<file path="src/rtl/mult_seq.sv">
`default_nettype none
// ============================================================================
// Module   : mult_seq
// Brief    : Sequential radix-2 shift-add multiplier (MULT/MULTU) with HI/LO
//            result registers; one multiplier bit per cycle.
// Revision : 1.0 - initial release
// ============================================================================
module mult_seq #(
    parameter int WIDTH = 32
) (
    input  logic             clk,
    input  logic             rst,
    input  logic             start,
    input  logic             is_signed,
    input  logic [WIDTH-1:0] a,
    input  logic [WIDTH-1:0] b,
    output logic [WIDTH-1:0] hi,
    output logic [WIDTH-1:0] lo,
    output logic             busy,
    output logic             done
);

    localparam int                 c_cnt_w    = $clog2(WIDTH) + 1;
    localparam logic [c_cnt_w-1:0] c_cnt_last = c_cnt_w'(WIDTH);
    localparam logic [c_cnt_w-1:0] c_cnt_one  = c_cnt_w'(1);

    typedef enum logic [1:0] {
        ST_IDLE = 2'd0,
        ST_RUN  = 2'd1,
        ST_DONE = 2'd2
    } state_t;

    state_t               state_q, state_d;
    logic [2*WIDTH-1:0]   mcand_q, mcand_d;
    logic [2*WIDTH-1:0]   acc_q, acc_d;
    logic [WIDTH-1:0]     mplier_q, mplier_d;
    logic [WIDTH-1:0]     hi_q, hi_d;
    logic [WIDTH-1:0]     lo_q, lo_d;
    logic [c_cnt_w-1:0]   cnt_q, cnt_d;
    logic                 neg_q, neg_d;

    logic [WIDTH-1:0]     w_mag_a;
    logic [WIDTH-1:0]     w_mag_b;
    logic [2*WIDTH-1:0]   w_result;

    // -2^(WIDTH-1) negates to itself, which is the correct unsigned magnitude.
    assign w_mag_a  = (is_signed && a[WIDTH-1]) ? -a : a;
    assign w_mag_b  = (is_signed && b[WIDTH-1]) ? -b : b;
    assign w_result = neg_q ? -acc_q : acc_q;

    always_ff @(posedge clk or posedge rst) begin
        if (rst) begin
            state_q  <= ST_IDLE;
            mcand_q  <= '0;
            acc_q    <= '0;
            mplier_q <= '0;
            hi_q     <= '0;
            lo_q     <= '0;
            cnt_q    <= '0;
            neg_q    <= 1'b0;
        end else begin
            state_q  <= state_d;
            mcand_q  <= mcand_d;
            acc_q    <= acc_d;
            mplier_q <= mplier_d;
            hi_q     <= hi_d;
            lo_q     <= lo_d;
            cnt_q    <= cnt_d;
            neg_q    <= neg_d;
        end
    end

    always_comb begin
        state_d  = state_q;
        mcand_d  = mcand_q;
        acc_d    = acc_q;
        mplier_d = mplier_q;
        hi_d     = hi_q;
        lo_d     = lo_q;
        cnt_d    = cnt_q;
        neg_d    = neg_q;

        unique case (state_q)
            ST_IDLE: begin
                if (start) begin
                    mcand_d  = {{WIDTH{1'b0}}, w_mag_a};
                    mplier_d = w_mag_b;
                    acc_d    = '0;
                    cnt_d    = '0;
                    neg_d    = is_signed & (a[WIDTH-1] ^ b[WIDTH-1]);
                    state_d  = ST_RUN;
                end
            end
            ST_RUN: begin
                // WIDTH step cycles, then one cycle that commits the result.
                if (cnt_q == c_cnt_last) begin
                    {hi_d, lo_d} = w_result;
                    state_d      = ST_DONE;
                end else begin
                    if (mplier_q[0]) begin
                        acc_d = acc_q + mcand_q;
                    end
                    mcand_d  = mcand_q << 1;
                    mplier_d = mplier_q >> 1;
                    cnt_d    = cnt_q + c_cnt_one;
                end
            end
            ST_DONE: begin
                state_d = ST_IDLE;
            end
            default: begin
                state_d = ST_IDLE;
            end
        endcase
    end

    assign hi   = hi_q;
    assign lo   = lo_q;
    assign busy = (state_q != ST_IDLE);
    assign done = (state_q == ST_DONE);

endmodule
`default_nettype wire
</file>
<file path="config.mk">
export PLATFORM = ihp-sg13g2
export DESIGN_NAME = mult_seq
export DESIGN_NICKNAME = d
export VERILOG_FILES = /design/src/rtl/mult_seq.sv
export SDC_FILE = /design/constraint.sdc
export NUM_CORES = 1
export LEC_CHECK = 0
export BUFFER_PORTS_ARGS = -buffer_cell sg13g2_buf_1
export CAP_MARGIN = 20
export CELL_PAD_IN_SITES_DETAIL_PLACEMENT = 1
export CELL_PAD_IN_SITES_GLOBAL_PLACEMENT = 1
export CORE_ASPECT_RATIO = 1.1
export CORE_MARGIN = 18
export CORE_UTILIZATION = 45
export DETAILED_ROUTE_END_ITERATION = 6
export PLACE_DENSITY = 0.82
export SLEW_MARGIN = 0
export SYNTH_ARGS = -nofsm -noshare
export SYNTH_HDL_FRONTEND = slang
export SYNTH_SLANG_ARGS = --single-unit
</file>
<file path="constraint.sdc">
create_clock -name clk -period 6 [get_ports clk]
set_clock_uncertainty 0.2 [all_clocks]
set_input_delay 0.3 -clock clk [delete_from_list [all_inputs] [get_ports clk]]
set_output_delay 0.3 -clock clk [all_outputs]
set_load 0.03 [all_outputs]
</file>
# Word level (Yosys, flattened, before mapping)
# Index checks and enable logic that the tools add are counted.
# Widths: inputs -> output; s select.
# word_totals
reg_bits,233
in_bits,68
output_inout_bits,66
word_cells,51
# op_classes
n_addsub,5
eq_ne,7
n_mux,19
bitwise,2
n_reduce_logical,10
# ops
cell,count
$mux 64,6
$pmux 64 s2,2
$mux 32,4
$add 64x64->64,1
$neg 32->32,2
$neg 64->64,1
$pmux 32 s2,1
$mux 6,2
$pmux 6 s2,1
$ne 2x2->1 const B,4
$add 6x1->6 const B,1
$eq 6x6->1 const B,1
$reduce_and 2->1,3
$mux 2,2
$pmux 2 s2,1
$reduce_and 4->1,1
$reduce_bool 2->1,2
$reduce_and 3->1,1
$eq 2x1->1 const B,1
$eq 2x2->1 const B,1
$logic_and 1x1->1,2
$logic_not 2->1,1
$and 1x1->1,1
$xor 1x1->1,1

# Depth between registers and ports, before layout
# logic_depth
ltp_word,4
mapped_depth,22
mapped_depth_nobuf,15

# Least setup slack after synthesis
# No wires, ideal clock.
# synth_timing
kind,register -> register
from,register acc_q[0]
to,register hi_q[31] (netlist: hi[31])
setup_ps,126
t_arrival_ps,2788
required_ps,5674
slack_ps,2885
stages_incl_launch_ff,23
period_less_slack_ps,3115
cell_sequence,dfrbpq_1 -> buf_4 -> or4_1 -> buf_4 -> nor4_2 -> and4_1 -> buf_2 -> nand4_1 -> nor4_2 -> and4_1 -> buf_2 -> nand4_1 -> buf_4 -> nand3b_1 -> or4_1 -> buf_4 -> or3_1 -> buf_4 -> nor3_2 -> nand3_1 -> o21ai_1 -> xor2_1 -> o21ai_1
# synth_between
elab_chain_cells,2
# synth_lines
item,line_no,source
start: declaration,35,"logic [2*WIDTH-1:0] acc_q, acc_d;"
start signal: assignment,55,acc_q <= '0;
start signal: assignment,64,acc_q <= acc_d;
$neg 64->64,49,assign w_result = neg_q ? -acc_q : acc_q;
$mux 64,49,
end signal: assignment,66,hi_q <= hi_d;
end: declaration,37,"logic [WIDTH-1:0] hi_q, hi_d;"
# No other way between the ends.
# A chain may end at the register's enable or synchronous reset.

# Worst setup path in the final report
# layout_timing
from,register acc_q[1]
to,register hi_q[31] (netlist: hi[31])
# Same word-level chain as after synthesis.

==> impl_metrics.tcl <==
set metrics [dict create \
    n_fill_cell 4644 \
    maxSlewViolCount 0 \
    diodes 0 \
    worstPathCellList "or4_1, nor4_2, and4_1, nand4_1, nor4_2, and4_1, nand4_1, buf_1, nand3b_1, or4_1, or3_1, nor3_2, nand3_1, o21ai_1, xor2_1, o21ai_1" \
    slew_headroom_pct 84.38 \
    drv_fanout 0 \
    routed_via_density 6.474 \
    finalCritPeriodShare_pct 59.46 \
    area_growth_pct 6.674 \
    ys_warn_count 1 \
    initial_utilization_pct 45.88 \
    rsz0062_at_grt "false" \
    synthTopCellsByArea "dfrbpq_1 38%, o21ai_1 11%, nand2_1 8.3%" \
    syn_nets 2283 \
    cts_buffers 39 \
    critPathMaxStageDelay_ps 280 \
    boundaryPins 134 \
    cts_tree "built" \
    hold_viol 0 \
    critPathTopFamily "simple AND/OR/NAND/NOR gates" \
    wl_per_cell_um 28.31 \
    cts-root-buf "buf_8" \
    yosysMostFrequentCell "o21ai_1" \
    cp-start-kind "flop" \
    die_w_um 280.8 \
    final.setup.tns_ps 0 \
    ant_nets 0 \
    pre_cts_ws_ps 2482 \
    grt_overflow_total 0 \
    hold_class "in -> reg" \
    intPower_mw 4.709 \
    timing.final.ws_setup_ps 2432 \
    die_y_um 305.3 \
    critPathBufInv 1 \
    yosys.area.top_type_share_pct 38.49 \
    grt_max_degree 9 \
    syn_inst 2215 \
    cap_violations 0 \
    worstMarginPinSlew_ps 391.8 \
    antenna_found_initial 0 \
    outcome "completed" \
    drive_gt1_share_pct 2.082 \
    setup_viol 0 \
    criticalPathCategory "reg -> reg" \
    cp.required_ps 5970 \
    synth_top_cell_by_area "dfrbpq_1" \
    cp_slowest_cell "or4_1" \
    routed_wl_um 65250 \
    worstSetupEndpointType "flop" \
    ys_seq_area_share_pct 38.49 \
    worstSkewPairLatency_ps 300 \
    ir_drop_mv 6.667 \
    fmax_ghz 0.2803 \
    htree_levels 3 \
    synthFlopType "dfrbpq_1" \
    grt_pass1_wl_um 103100 \
    power_frac_clock_pct 19.4 \
    num_tap_cells 0 \
    via_count 14920 \
    critPathArrivalTime_ps 3540 \
    power_frac_comb_pct 34.2 \
    whs_ps 35.77 \
    powerDensity_nw_per_um2 226.6 \
    p_switching_mw 2.458 \
    num_rows 70 \
    p_seq_share_pct 46.4 \
    synth_seq_cells 233 \
    nets 2371 \
    synth_cell_types 31 \
    place_congestion 0.5298 \
    cts_buffer_depth 3 \
    postCtsSetupBuffers 0 \
    clk_pin_slew_ps 30 \
    grt_pass1_vias 15390 \
    io_buffers 133 \
    die-area_um2 85710 \
    coreArea_um2 64650 \
    detail_route.iter0.violations 859 \
    cts_sinks 233 \
    cts_resized 0 \
    synthTopCellsByCount "369 x o21ai_1, 340 x nand2_1, 260 x buf_1" \
    firstDrtPassIters 5 \
    synth_area_per_cell_um2 13.39 \
    cp_max_fo 8 \
    track_usage_pct 9.853 \
    period_needed_ps 3568 \
    syn_area_um2 29660 \
    cts_hold_buf 0 \
    power.leakage_nw 1979 \
    route.detailed.drc 0 \
    swShare_pct 34.29 \
    dp_hpwl_um 52060 \
]
==> cell usage in the layout (no fill, tap or decap), drive strengths merged <==
cell type  Yosys  layout
and2          36      36
nand4         15      15
mux2           8       8
nor3          50      50
nor2b         31      31
buf          278     367
or2           31      31
xor2          89      89
a22oi         33      33
nand3         26      26
and4           4       4
nand2        340     340
xnor2        120     120
or3           24      24
nand3b        17      17
a221oi        20      20
a21o          44      44
or4            9       9
o21ai        369     369
dfrbpq       233     233
and3           9       9
a21oi        127     127
nor4          27      27
inv           86      87
nor2         165     165
nand2b        24      24
==> routing by layer <==
metal   up-vias  share of wire [%]  track usage (%)  wire, um
Metal5        -              0.048                0        31
Metal4        2                2.8           0.2371      1812
Metal3      263                 44            15.46     28530
Metal2     6970                 53            24.54     34870
Metal1     7688                  -                -         -
==> area by class of cell <==
type                       instances  area (um^2)  share of cell area (%)
multi-input combinational       1618        15680                   49.57
sequential                       233        11410                   36.08
timing repair buffer             325         2359                   7.455
clock buffer                      42         1709                   5.402
inverter                          86        468.1                   1.480
clock inverter                     1        5.443                 0.01720
==> tightest hold or removal path, stage by stage <==
cell and delay, ps:
buf_1 100, nand3_1 60, o21ai_1 40
==> kinds of logic after synthesis <==
family | share of synthesized area [%]
buffers and inverters | 8.638
DFF | 38.49
muxes | 0.4894
AOI/OAI and AO/OA | 19.24
and+or+nand+nor | 22.92
xor gates and xnor gates | 10.23
==> through the flow <==
stage	power, mW	area [um^2]	std cells	utilization, %
after floorplan	5.127	29660	2215	-
after global placement	5.613	29920	2262	46.29
after detailed placement	5.764	29920	2262	46.29
after CTS	7.170	31640	2305	48.94
after global routing	7.576	31640	2305	48.94
final	7.169	31640	2305	48.94
==> state kept, by name (all words and copies together) (netlist names) <==
name      flops
neg_q         1
cnt_q         6
hi           32
mplier_q     32
state_q       2
lo           32
acc_q        64
mcand_q      64
==> worst paths after layout <==
kind | startpoint | end | slack (ps) | cells past startpoint
worst max-delay path | acc_q[1]$_DFFE_PP0P_ | hi[31]$_DFFE_PP0P_ | 2430 | 16
worst max register to register | acc_q[1]$_DFFE_PP0P_ | hi[31]$_DFFE_PP0P_ | 2430 | 16
worst min-delay path | b[31] | mplier_q[31]$_DFFE_PP0P_ | 40 | 3
worst min register to register | hi[15]$_DFFE_PP0P_ | hi[15]$_DFFE_PP0P_ | 80 | 2
max in group asynchronous | rst | lo[12]$_DFFE_PP0P_ | 4060 | 7
min in group asynchronous | rst | mplier_q[8]$_DFFE_PP0P_ | 220 | 2
==> power groups by stage <==
stage	sequential, mW	clock, mW	combinational (mW)
after global placement	3.31	0	2.30
after detailed placement	3.34	0	2.42
after floorplan	3.14	0	1.99
final	3.33	1.39	2.45
after CTS	3.33	1.40	2.44
after global routing	3.39	1.46	2.72
(Power assumes the default switching activity.)
